==> config.mk <==
export PLATFORM = ihp-sg13g2
export DESIGN_NAME = conv_channel_injector
export DESIGN_NICKNAME = d
export VERILOG_FILES = /design/src/rtl/conv_channel_injector.sv
export SDC_FILE = /design/constraint.sdc
export NUM_CORES = 1
export LEC_CHECK = 0
export BUFFER_PORTS_ARGS = -buffer_cell sg13g2_buf_2
export CORE_MARGIN = 18
export CORE_UTILIZATION = 40
export DETAILED_ROUTE_END_ITERATION = 10
export HOLD_SLACK_MARGIN = 0.02
export MAX_ROUTING_LAYER = Metal4
export PLACE_DENSITY = 0.6
export SYNTH_ARGS = -nofsm -noshare
export SYNTH_HDL_FRONTEND = slang
export SYNTH_SLANG_ARGS = --single-unit
export TNS_END_PERCENT = 30
==> constraint.sdc <==
create_clock -name clk -period 3.15 [get_ports clk]
set_input_delay 0.63 -clock clk [delete_from_list [all_inputs] [get_ports clk]]
set_output_delay 0.63 -clock clk [all_outputs]
set_load 0.02 [all_outputs]
==> src/rtl/conv_channel_injector.sv <==
// Channel impairment stage: registers encoder symbols and flips masked bits in periodic bursts or
// pseudo-random positions, with saturating window statistics. Define INJ_RANDOM_EN to build random mode.
module conv_channel_injector #(
    parameter int          SYM_W     = 2,
    parameter int          CNT_W     = 8,
    parameter int          STAT_W    = 16,
    parameter logic [15:0] LFSR_SEED = 16'hACE1
) (
    input  logic              clk,
    input  logic              rst,
    input  logic [1:0]        cfg_mode_i,
    input  logic [CNT_W-1:0]  cfg_period_i,
    input  logic [CNT_W-1:0]  cfg_start_i,
    input  logic [CNT_W-1:0]  cfg_len_i,
    input  logic [SYM_W-1:0]  cfg_mask_i,
    input  logic [7:0]        cfg_thresh_i,
    input  logic [STAT_W-1:0] cfg_limit_i,
    input  logic              clear_i,
    input  logic              valid_i,
    input  logic [SYM_W-1:0]  sym_i,
    output logic              valid_o,
    output logic [SYM_W-1:0]  sym_o,
    output logic              err_o,
    output logic [STAT_W-1:0] sym_count_o,
    output logic [STAT_W-1:0] inj_count_o,
    output logic              window_done_o
);

    localparam logic [1:0] MODE_BURST  = 2'd1;
    localparam logic [1:0] MODE_RANDOM = 2'd2;

    function automatic logic [STAT_W-1:0] sat_inc(input logic [STAT_W-1:0] v);
        return (&v) ? v : v + {{(STAT_W-1){1'b0}}, 1'b1};
    endfunction

    logic              valid_q, valid_d;
    logic [SYM_W-1:0]  sym_q, sym_d;
    logic              err_q, err_d;
    logic [CNT_W-1:0]  phase_q, phase_d;
    logic [STAT_W-1:0] sym_count_q, sym_count_d;
    logic [STAT_W-1:0] inj_count_q, inj_count_d;

    logic [CNT_W-1:0]  period_m1;
    logic [CNT_W:0]    burst_end;
    logic              burst_hit;
    logic              rand_hit;
    logic              hit;
    logic              in_window;
    logic              inject;

    // A period of 0 wraps to all-ones, so the counter simply rolls over at 2^CNT_W.
    assign period_m1 = cfg_period_i - {{(CNT_W-1){1'b0}}, 1'b1};
    assign burst_end = {1'b0, cfg_start_i} + {1'b0, cfg_len_i};
    assign burst_hit = ({1'b0, phase_q} >= {1'b0, cfg_start_i}) && ({1'b0, phase_q} < burst_end);

`ifdef INJ_RANDOM_EN
    logic [15:0] lfsr_q, lfsr_d;

    function automatic logic [15:0] lfsr_step(input logic [15:0] v);
        return v[0] ? ((v >> 1) ^ 16'hB400) : (v >> 1);
    endfunction

    assign rand_hit = lfsr_q[7:0] < cfg_thresh_i;

    always_comb begin
        lfsr_d = lfsr_q;
        if (clear_i)      lfsr_d = LFSR_SEED;
        else if (valid_i) lfsr_d = lfsr_step(lfsr_q);
    end

    always_ff @(posedge clk or negedge rst) begin
        if (!rst) lfsr_q <= LFSR_SEED;
        else      lfsr_q <= lfsr_d;
    end
`else
    logic unused_rand_cfg;
    assign unused_rand_cfg = ^{cfg_thresh_i, LFSR_SEED};
    assign rand_hit = 1'b0;
`endif

    always_comb begin
        case (cfg_mode_i)
            MODE_BURST:  hit = burst_hit;
            MODE_RANDOM: hit = rand_hit;
            default:     hit = 1'b0;
        endcase
    end

    assign in_window = (cfg_limit_i == '0) || (sym_count_q < cfg_limit_i);
    assign inject    = valid_i && !clear_i && hit && in_window && (|cfg_mask_i);

    always_comb begin
        valid_d     = valid_i;
        sym_d       = '0;
        err_d       = inject;
        phase_d     = phase_q;
        sym_count_d = sym_count_q;
        inj_count_d = inj_count_q;
        if (valid_i) sym_d = sym_i ^ (inject ? cfg_mask_i : '0);
        if (clear_i) begin
            phase_d     = '0;
            sym_count_d = '0;
            inj_count_d = '0;
        end else if (valid_i) begin
            phase_d     = (phase_q >= period_m1) ? '0 : phase_q + {{(CNT_W-1){1'b0}}, 1'b1};
            sym_count_d = sat_inc(sym_count_q);
            if (inject) inj_count_d = sat_inc(inj_count_q);
        end
    end

    // Output register stage: symbol, error flag and statistics update on the same edge.
    always_ff @(posedge clk or negedge rst) begin
        if (!rst) begin
            valid_q     <= 1'b0;
            sym_q       <= '0;
            err_q       <= 1'b0;
            phase_q     <= '0;
            sym_count_q <= '0;
            inj_count_q <= '0;
        end else begin
            valid_q     <= valid_d;
            sym_q       <= sym_d;
            err_q       <= err_d;
            phase_q     <= phase_d;
            sym_count_q <= sym_count_d;
            inj_count_q <= inj_count_d;
        end
    end

    assign valid_o       = valid_q;
    assign sym_o         = sym_q;
    assign err_o         = err_q;
    assign sym_count_o   = sym_count_q;
    assign inj_count_o   = inj_count_q;
    assign window_done_o = (cfg_limit_i != '0) && (sym_count_q >= cfg_limit_i);

endmodule
==> run metrics, run 1 <==
outcome completed; hold crit path type flip-flop to flip-flop; die span in x 170.9 um; first-pass GRT wire length roughly 25 mm; CP Max Fanout 8; worst-margin pin slew ~400 ps; synthesis-to-finish area growth 7.333%; IO Port Bufs 86; total power 1232 uW; WS Path Type input pin to flip-flop; commonest non-fill, non-tap cell in the layout buf_2; CTS root buf buf_4; setup bufs post-CTS 0; H-tree depth 3; Slew HR around 84%; DR iter-0 viols 214; initial antenna violation count 0; Die Area 29190 um^2; Final Core Density 43.91%; Worst-path clk slew 40 ps; Syn Std Cell Area roughly 7300 um^2; final WL 15.44 mm; sequential-to-total area share from yosys stat 29.63%; Starting Density 40.91%; final setup violation count 0; chip height between 150 and 200 um; routability-driven placement congestion ratio slightly below 0.7; Post-DP HPWL ~13 mm; CP startpoint kind input pin; DR pass1 iterations 6; Leak 0.6439 uW; Core Box Area approximately 18000 um^2; Max clock buf depth 2; GRT Overall Usage about 10%; Hold Violations, Final 0; WL/cell 24.54 um; WP data required 3250 ps; Post-CTS Hold Buffers 0; min Tclk post-route about 2500 ps; Fmax a little under 0.4 GHz; Resized Gates After CTS 0; PwrDens 157.8 nW/um^2; vias 3957; R2R Setup Slk slightly below 800 ps; Final Cycle Share 80.62%; slowest cell on the critical path a221oi_1; Critical Path AT 2640 ps; most frequent cells in the layout buf_2 (86), nor2_1 (56), o21ai_1 (50); max-fanout violation count 0; post-place setup slack 383.1 ps; Avg Synthesized Cell Area 13.55 um^2; total gr overflow 0; clock buffers created by TritonCTS 9; vias per cell 6.291; Fin Clk Skew 8.106 ps; count of cell types in the netlist 41; worst setup margin between 600 and 700 ps; share of layout cells above drive strength 1 18.28%; Final ANT Viol Nets 0; vias in the first global route 4014; CTS tree built; crit-path cells buf_2, buf_1, nor2b_1, a221oi_1, nor4_1, or4_1, a21oi_2, o21ai_1, a221oi_1, nand2_2, a22oi_1, o21ai_1; Synth Register Bits 44; tapcell count 0; WHS 318.8 ps; number of synthesis warnings 1; Sink Count 44; # rows 35; Mapped Cells 537; RSZ-0062 raised after global routing no; crit-path max cell delay 360 ps; Skew-Pair Late Insertion Delay 230 ps; Peak VDD IR 0.003388 V; fin nets 685; Syn Nets 595; Post-Route Setup TNS 0 ps; Inserted Diodes 0; num ports 95; drt drc 0; max-slew violations 0; largest net degree at the start of global routing 9; maxcap violations 0; Main synth FF type dfrbpq_1; Worst setup EP type flip-flop
area by class of cell:
| type | instances | area [um^2] |
|---|---|---|
| fill | 1161 | 9974 |
| timing repair buffer | 119 | 1020 |
| clock inverter | 4 | 21.77 |
| clock buffer | 9 | 130.6 |
| inverter | 31 | 181.4 |
| multi-input combinational | 422 | 4298 |
| sequential | 44 | 2156 |
report_power, final:
group / internal [uW] / switching (uW)
sequential: 769 / 9.53
clock: 109 / 130
combinational: 87.8 / 126
total: 965 / 266
path summary, 6_finish.rpt:
check,endpoint,cells after the start,from
setup / recovery,phase_q[2],12,cfg_period_i[2]
hold reg to reg,phase_q[2],2,phase_q[2]
setup reg to reg,phase_q[2],11,phase_q[1]
hold / removal,phase_q[2],2,phase_q[2]
min in group asynchronous,inj_count_o[9],1,rst
max in group asynchronous,sym_count_o[9],3,rst
per-layer routing:
layer	global-route usage [%]	up-vias	wire, um
Metal4	0	0	336
Metal2	18.58	1765	8238
Metal3	11.40	82	6860
Metal5	-	-	0
Metal1	-	2110	-
critical path, delay by kind of cell:
kind,cells,cell delay [ps]
AO/OA/AOI/OAI,6,1240
buffers and inverters,2,180
AND/OR/NAND/NOR,4,580
cells in the mapped netlist, types with 2 or more instances:
master | instances | area share [%]
nor2_1 | 56 | 5.6
o21ai_1 | 50 | 6.2
dfrbpq_1 | 44 | 30
nand2_1 | 38 | 3.8
nor3_1 | 31 | 3.9
a21oi_1 | 27 | 3.4
nand3_1 | 27 | 3.4
inv_1 | 26 | 1.9
nor2b_1 | 22 | 2.7
nor4_1 | 18 | 2.7
mux2_1 | 17 | 4.2
a221oi_1 | 15 | 3.0
buf_8 | 15 | 4.9
xnor2_1 | 15 | 3.0
nand2b_1 | 14 | 1.7
nand4_1 | 13 | 1.9
buf_1 | 12 | 1.2
xor2_1 | 11 | 2.2
and2_1 | 10 | 1.2
a22oi_1 | 9 | 1.3
buf_4 | 8 | 1.6
a21o_1 | 6 | 1.0
and4_1 | 6 | 1.2
or2_1 | 6 | 0.75
and3_1 | 5 | 0.87
or4_1 | 5 | 1.0
buf_2 | 4 | 0.50
inv_2 | 4 | 0.40
or3_1 | 4 | 0.70
or3_2 | 3 | 0.60
a21oi_2 | 2 | 0.40
nand2b_2 | 2 | 0.40
nand3b_1 | 2 | 0.35
nor2_2 | 2 | 0.30
or2_2 | 2 | 0.30
logic make-up after synthesis:
group | Yosys count | share of synthesized area [%]
AND/OR/NAND/NOR | 270 | 34.27
AO/OA/AOI/OAI | 109 | 15.39
buffers and inverters | 71 | 11.28
flip-flops | 44 | 29.63
XOR/XNOR | 26 | 5.189
multiplexers | 17 | 4.241
stage by stage:
step / cell area (um^2) / std cells
2_1_floorplan: 7274 / 537
3_3_place_gp: 7655 / 616
3_5_place_dp: 7655 / 616
4_1_cts: 7807 / 629
5_1_grt: 7807 / 629
6_report: 7807 / 629
sequential cells by signal, indices dropped and copies added, names as in the netlist:
name	count
err_o	1
sym_o	2
valid_o	1
phase_q	8
inj_count_o	16
sym_count_o	16
No activity file was read; power rests on OpenSTA's default activity.
==> run 2, diff against run 1 <==
Settings changed: ABC_AREA set to 1, PLACE_DENSITY 0.6 to 0.64.
Clock period 3.15 ns to 2.11 ns, I/O delays scaled along.
==> run metrics, run 2 <==
outcome completed; Post-DP HPWL 10.17 mm (-19%); fin nets 647 (-5.5%); chip height 157.0 um (-8.1%); Inserted Diodes 0 (unchanged); count of cell types in the netlist 28 (-32%); share of layout cells above drive strength 1 24.03% (+5.7 points); reg2reg end inj_count_o[12]; Yosys top cell area share 36.84% (+7.2 points); worst-margin pin slew 276.8 ps (-133.2 ps); largest net degree at the start of global routing 9 (unchanged); Fmax 0.5169 GHz; Fin Clk Skew 6.189 ps (-1.916 ps); Post-CTS Hold Buffers 0 (unchanged); vias per cell 5.538 (-12%); max-slew violations 0 (unchanged); Mapped Cells 469 (-13%); # rows 31 (-11%); Peak VDD IR 0.006510 V (+92%); Sink Count 44 (unchanged); final WL 12.52 mm (-19%); tapcell count 0 (unchanged); WL/cell 21.18 um (-14%); WP data required 2220 ps (-1030 ps); IO Port Bufs 86 (unchanged); Critical Path End inj_count_o[12]; PwrDens 259.5 nW/um^2 (+64%); hold crit path type flip-flop to flip-flop; die span in x 157.0 um (-8.1%); CTS tree built; most used cell, CP nand2_2; max-fanout violation count 0 (unchanged); crit-path cells nand2_2, inv_4, nand2_2, nor2b_2, nand2_2, nor2b_2, nand2_2, nor2b_2, nand2_2, nor2b_2, nand2_2, nor2b_2, nand2_2, nor2b_2, nand2_2, nor2b_2, inv_4, nand3_1, buf_2, buf_2, nand3_1, nand2_2; final setup violation count 0 (unchanged); worst setup margin 175.3 ps (-435.3 ps); DR pass1 iterations 4 (-2); clock buffers created by TritonCTS 9 (unchanged); number of fill cells in the layout 901 (-22%); Largest delay share family, worst path simple AND/OR/NAND/NOR gates; Avg Synthesized Cell Area 12.48 um^2 (-7.9%); H-tree depth 3 (unchanged); top cells by area, synth dfrbpq_1 (37%), nand2_1 (9.7%), nor2_1 (8.2%); Metal3 Wirelength 5.413 mm (-21%); CTS root buf buf_4; Final ANT Viol Nets 0 (unchanged); synthesis-to-finish area growth 17.74%; CP Max Fanout 5 (-3); number of synthesis warnings 1 (unchanged); Max clock buf depth 2 (unchanged); WP depth 22 (+10); vias in the first global route 3325 (-17%); cell with the most instances after synthesis nand2_1; Synth Register Bits 44 (unchanged); Worst setup EP type flip-flop; total gr overflow 0 (unchanged); Hold Path Stages 2 (unchanged); Yosys top cell by area dfrbpq_1; DR iter-0 viols 166 (-22%); Starting Density 41.45% (+0.54 points); Skew-Pair Late Insertion Delay 230 ps (about the same); num ports 95 (unchanged); WP buf/inv 4 (+2); commonest non-fill, non-tap cell in the layout buf_2; worst r2r src inj_count_o[1]; Core Box Area 14120 um^2 (-21%); Worst-path clk slew 50 ps (about the same); Leak 0.4726 uW (-27%); Post-synth top cells nand2_1 (78), nor2_1 (66), inv_1 (61); sequential-to-total area share from yosys stat 36.84% (+7.2 points); Hold Violations, Final 0 (unchanged); Critical Path AT 2040 ps (-600 ps); wl on Metal2 6.907 mm (-16%); Main synth FF type dfrbpq_1; drt drc 0 (unchanged); Final Cycle Share 91.69%; post-place setup slack 10.78 ps (-372.3 ps); maxcap violations 0 (unchanged); R2R Setup Slk 180 ps (-600 ps); most frequent cells in the layout buf_2 (90), nand2_1 (78), nor2_1 (66); routability-driven placement congestion ratio 0.6490 (-5.5%); vias 3273 (-17%); Syn Std Cell Area 5851 um^2 (-20%); Slew HR 88.96% (+5.3 points); crit-path max cell delay 220 ps (-140 ps); Metal4 WL 194 um (-42%); slowest cell on the critical path dfrbpq_2; first-pass GRT wire length 20.17 mm (-20%); WS Path Type flip-flop to flip-flop; Final Core Density 48.80% (+4.9 points); initial antenna violation count 0 (unchanged); Syn Nets 527 (-11%); total power 1788 uW (+45%); GRT Overall Usage 9.726% (-0.39 points); Worst Reg-to-Reg Cells 22 (+11); min Tclk post-route 1935 ps; Die Area 24630 um^2 (-16%); CP startpoint kind flip-flop; crit path from inj_count_o[1]
-- run 2: changes by cell type in the layout (fill, tap and decap cells not counted), moves of 10 or more --
cell and change:
mux2_1 -17, nor2_1 +10, nor2b_1 -13, o21ai_1 -32, inv_1 +35, nand2_1 +40, nand2_2 +28, a221oi_1 -13
-- run 2: cells by family (layout without fill, tap and decap cells) --
family,count (synthesis),count (layout),share of synthesized area [%]
simple gates,277,277,40.62
flops,44,44,36.84
xor+xnor,17,17,4.217
buf+inv,76,198,9.148
compound gates,55,55,9.169
-- run 2: worst min-delay path by stage --
stage,start,to,slack (ps)
after global placement,inj_count_o[3],inj_count_o[3],280
after global routing,inj_count_o[3],inj_count_o[3],320
after floorplan,phase_q[2],phase_q[2],300
after detailed placement,inj_count_o[3],inj_count_o[3],290
final,inj_count_o[3],inj_count_o[3],300
after CTS,inj_count_o[3],inj_count_o[3],310
-- run 2: tightest hold or removal path, stage by stage (launching register included) --
cell and delay [ps]:
dfrbpq_1 190, a21oi_1 50, nor2_1 30
-- run 2: power by group --
group	internal, uW	switching [uW]
logic	103	145
registers	1160	23.0
clock network	163	191
total	1430	359
-- run 2: layout make-up --
cell class,count,area (um^2),share of cell area (%)
multi-input cells,349,3161,45.88
inverters,65,368.3,5.346
flip-flops and latches,44,2157,31.31
clock inverters,4,21.77,0.3160
clock buffers,9,130.6,1.896
repair buffers,120,1051,15.25
-- run 2: layer usage --
metal   GRT usage [%]  share of wire, %  up-vias
Metal1              -                 -     1788
Metal4              0               1.6        0
Metal3          10.88                43       45
Metal5              -                 0        -
Metal2          17.97                55     1440
-- run 2: timing repair --
action	4_1_cts	5_1_grt
setup endpoints to repair	0	12
setup buffers	0	10
resized for setup	0	2
endpoints found under the hold margin	0	0
-- run 2: through the flow --
step	setup TNS, ps	instance area, um^2	cells	hold slack (ps)
4_1_cts	0	6813	581	305.6
3_5_place_dp	0	6661	568	291.0
2_1_floorplan	0	5851	469	302.1
5_1_grt	-8.742	6889	591	323.5
6_report	0	6889	591	304.0
3_3_place_gp	0	6661	568	284.6
==> run 3, diff against run 2 <==
Settings changed: ABC_AREA 1 to 0, CORE_UTILIZATION 40 to 35, PLACE_DENSITY 0.64 to 0.56.
==> run metrics, run 3 (synthesis results as in run 1) <==
outcome completed; area of the multi-input gates 4476 um^2 (+42%); Hold Path Stages 2 (unchanged); vias in the first global route 4194 (+26%); routability-driven placement congestion ratio 0.6839 (+5.4%); CTS root buf buf_8; Worst-path clk slew 30 ps (-20 ps); post-place setup slack -115.9 ps (-126.7 ps); total gr overflow 0 (unchanged); worst-margin pin slew 303.4 ps (+26.62 ps); DR pass1 iterations 5 (+1); Leak 0.7487 uW (+58%); die span in x 180.2 um (+15%); Final Core Density 42.76% (-6.0 points); Post-Route Setup TNS 0 ps (unchanged); Peak VDD IR 0.003589 V (-45%); vias per cell 6.116 (+10%); Non-Filler Instances 679 (+15%); Post-Place Cells 662 (+17%); fin nets 735 (+14%); worst r2r src inj_count_o[2]; WL/cell 24.65 um (+16%); synthesis-to-finish area growth 17.98%; Critical Path AT 2140 ps (+100 ps); PwrDens 240.7 nW/um^2 (-7.2%); Final Cycle Share 98.63% (+6.9 points); H-tree depth 3 (unchanged); number of fill cells in the layout 1314 (+46%); R2R Setup Slk 160 ps (-20 ps); final setup violation count 0 (unchanged); final WL 16.74 mm (+34%); worst setup margin 28.97 ps (-146.3 ps); Post-DP HPWL 13.38 mm (+32%); Hold Violations, Final 0 (unchanged); Fmax 0.4805 GHz (-7.0%); first-pass GRT wire length 26.50 mm (+31%); clock buffers created by TritonCTS 9 (unchanged); # rows 37 (+19%); RSZ-0062 raised after global routing yes; Max clock buf depth 2 (unchanged); WHS 335.5 ps (+31.51 ps); hold crit path type flip-flop to flip-flop; Register Area 2156 um^2 (about the same); CP startpoint kind input pin; CP Max Fanout 5 (unchanged); most frequent cells in the layout buf_2 (96), buf_1 (65), nor2_1 (56); Worst Reg-to-Reg Cells 11 (-50%); reg2reg end inj_count_o[6]; Final ANT Viol Nets 0 (unchanged); max-slew violations 0 (unchanged); maxcap violations 0 (unchanged); Die Area 32460 um^2 (+32%); Post-CTS Hold Buffers 0 (unchanged); share of layout cells above drive strength 1 22.83% (-1.2 points); largest net degree at the start of global routing 9 (unchanged); chip height 180.2 um (+15%); tapcell count 0 (unchanged); IO Port Bufs 86 (unchanged); Core Box Area 20070 um^2 (+42%); num ports 95 (unchanged); Sink Count 44 (unchanged); drt drc 0 (unchanged); CTS tree built; Hold Path Sink sym_count_o[14]; Slew HR 87.90% (-1.1 points); Fin Clk Skew 3.098 ps (-3.091 ps); Skew-Pair Late Insertion Delay 180 ps (-50 ps); vias 4153 (+27%); WP data required 2170 ps (-50 ps); Worst setup EP type flip-flop; max-fanout violation count 0 (unchanged); initial antenna violation count 0 (unchanged); WS Path Type input pin to flip-flop; DR iter-0 viols 244 (+47%); min Tclk post-route 2081 ps (+146.3 ps); Starting Density 36.24% (-5.2 points); GRT Overall Usage 9.396% (-0.33 points); Inserted Diodes 0 (unchanged); commonest non-fill, non-tap cell in the layout buf_2; Hold Crit Start sym_count_o[14]
[run 3: changes by cell type in the layout (fill, tap and decap cells not counted), sizes merged, moves of 10 or more]
cell | previous run | this run
and2 | 1 | 11
nand2 | 107 | 39
buf | 129 | 178
a221oi | 2 | 15
inv | 69 | 35
mux2 | 0 | 17
nor4 | 9 | 19
o21ai | 18 | 50
[run 3: cell type report]
type | instances | share of cell area (%)
inverter | 31 | 2.114
sequential | 44 | 25.12
timing repair buffer | 169 | 17.89
clock buffer | 9 | 2.474
multi-input combinational | 422 | 52.16
clock inverter | 4 | 0.2537
[run 3: worst max-delay path, cell delays in order]
cell	delay [ps]
buf_16	60
and2_2	90
buf_1	70
buf_1	70
nor2b_1	70
a21oi_1	110
nand3_1	100
a221oi_1	200
o21ai_1	140
nor3_1	170
nor4_2	80
buf_4	90
buf_1	90
buf_1	100
nor3_2	110
mux2_1	180
[run 3: where the power goes]
part / internal (uW) / switching [uW]
clock: 319 / 225
combinational: 156 / 194
sequential: 1150 / 18.0
[run 3: worst max path at each step]
stage	to	slack [ps]	start
after global routing	inj_count_o[1]	-140	cfg_start_i[0]
after CTS	inj_count_o[8]	60	cfg_len_i[0]
after global placement	phase_q[2]	-80	cfg_period_i[0]
after detailed placement	inj_count_o[8]	-120	cfg_len_i[0]
after floorplan	inj_count_o[6]	150	cfg_len_i[0]
final	inj_count_o[1]	30	cfg_start_i[0]
[run 3: per-layer routing]
layer   GRT usage (%)  wire length [um]  part of all wire, %
Metal5              -                 0                    0
Metal4        0.02733               511                  3.1
Metal3          10.74              7429                   44
Metal2          17.02              8797                   53
[run 3: repair_timing]
| action | in CTS | in global routing |
|---|---|---|
| setup endpoints to repair | 0 | 28 |
| resized for setup | 0 | 30 |
| setup buffers | 0 | 4 |
[run 3: per-stage QoR]
step                instance area, um^2  power, uW
finish                             8582       2066
CTS                                8290       2069
global route                       8582       2151
detailed placement                 8056       1521
floorplan                          7274       1435
global placement                   8056       1512
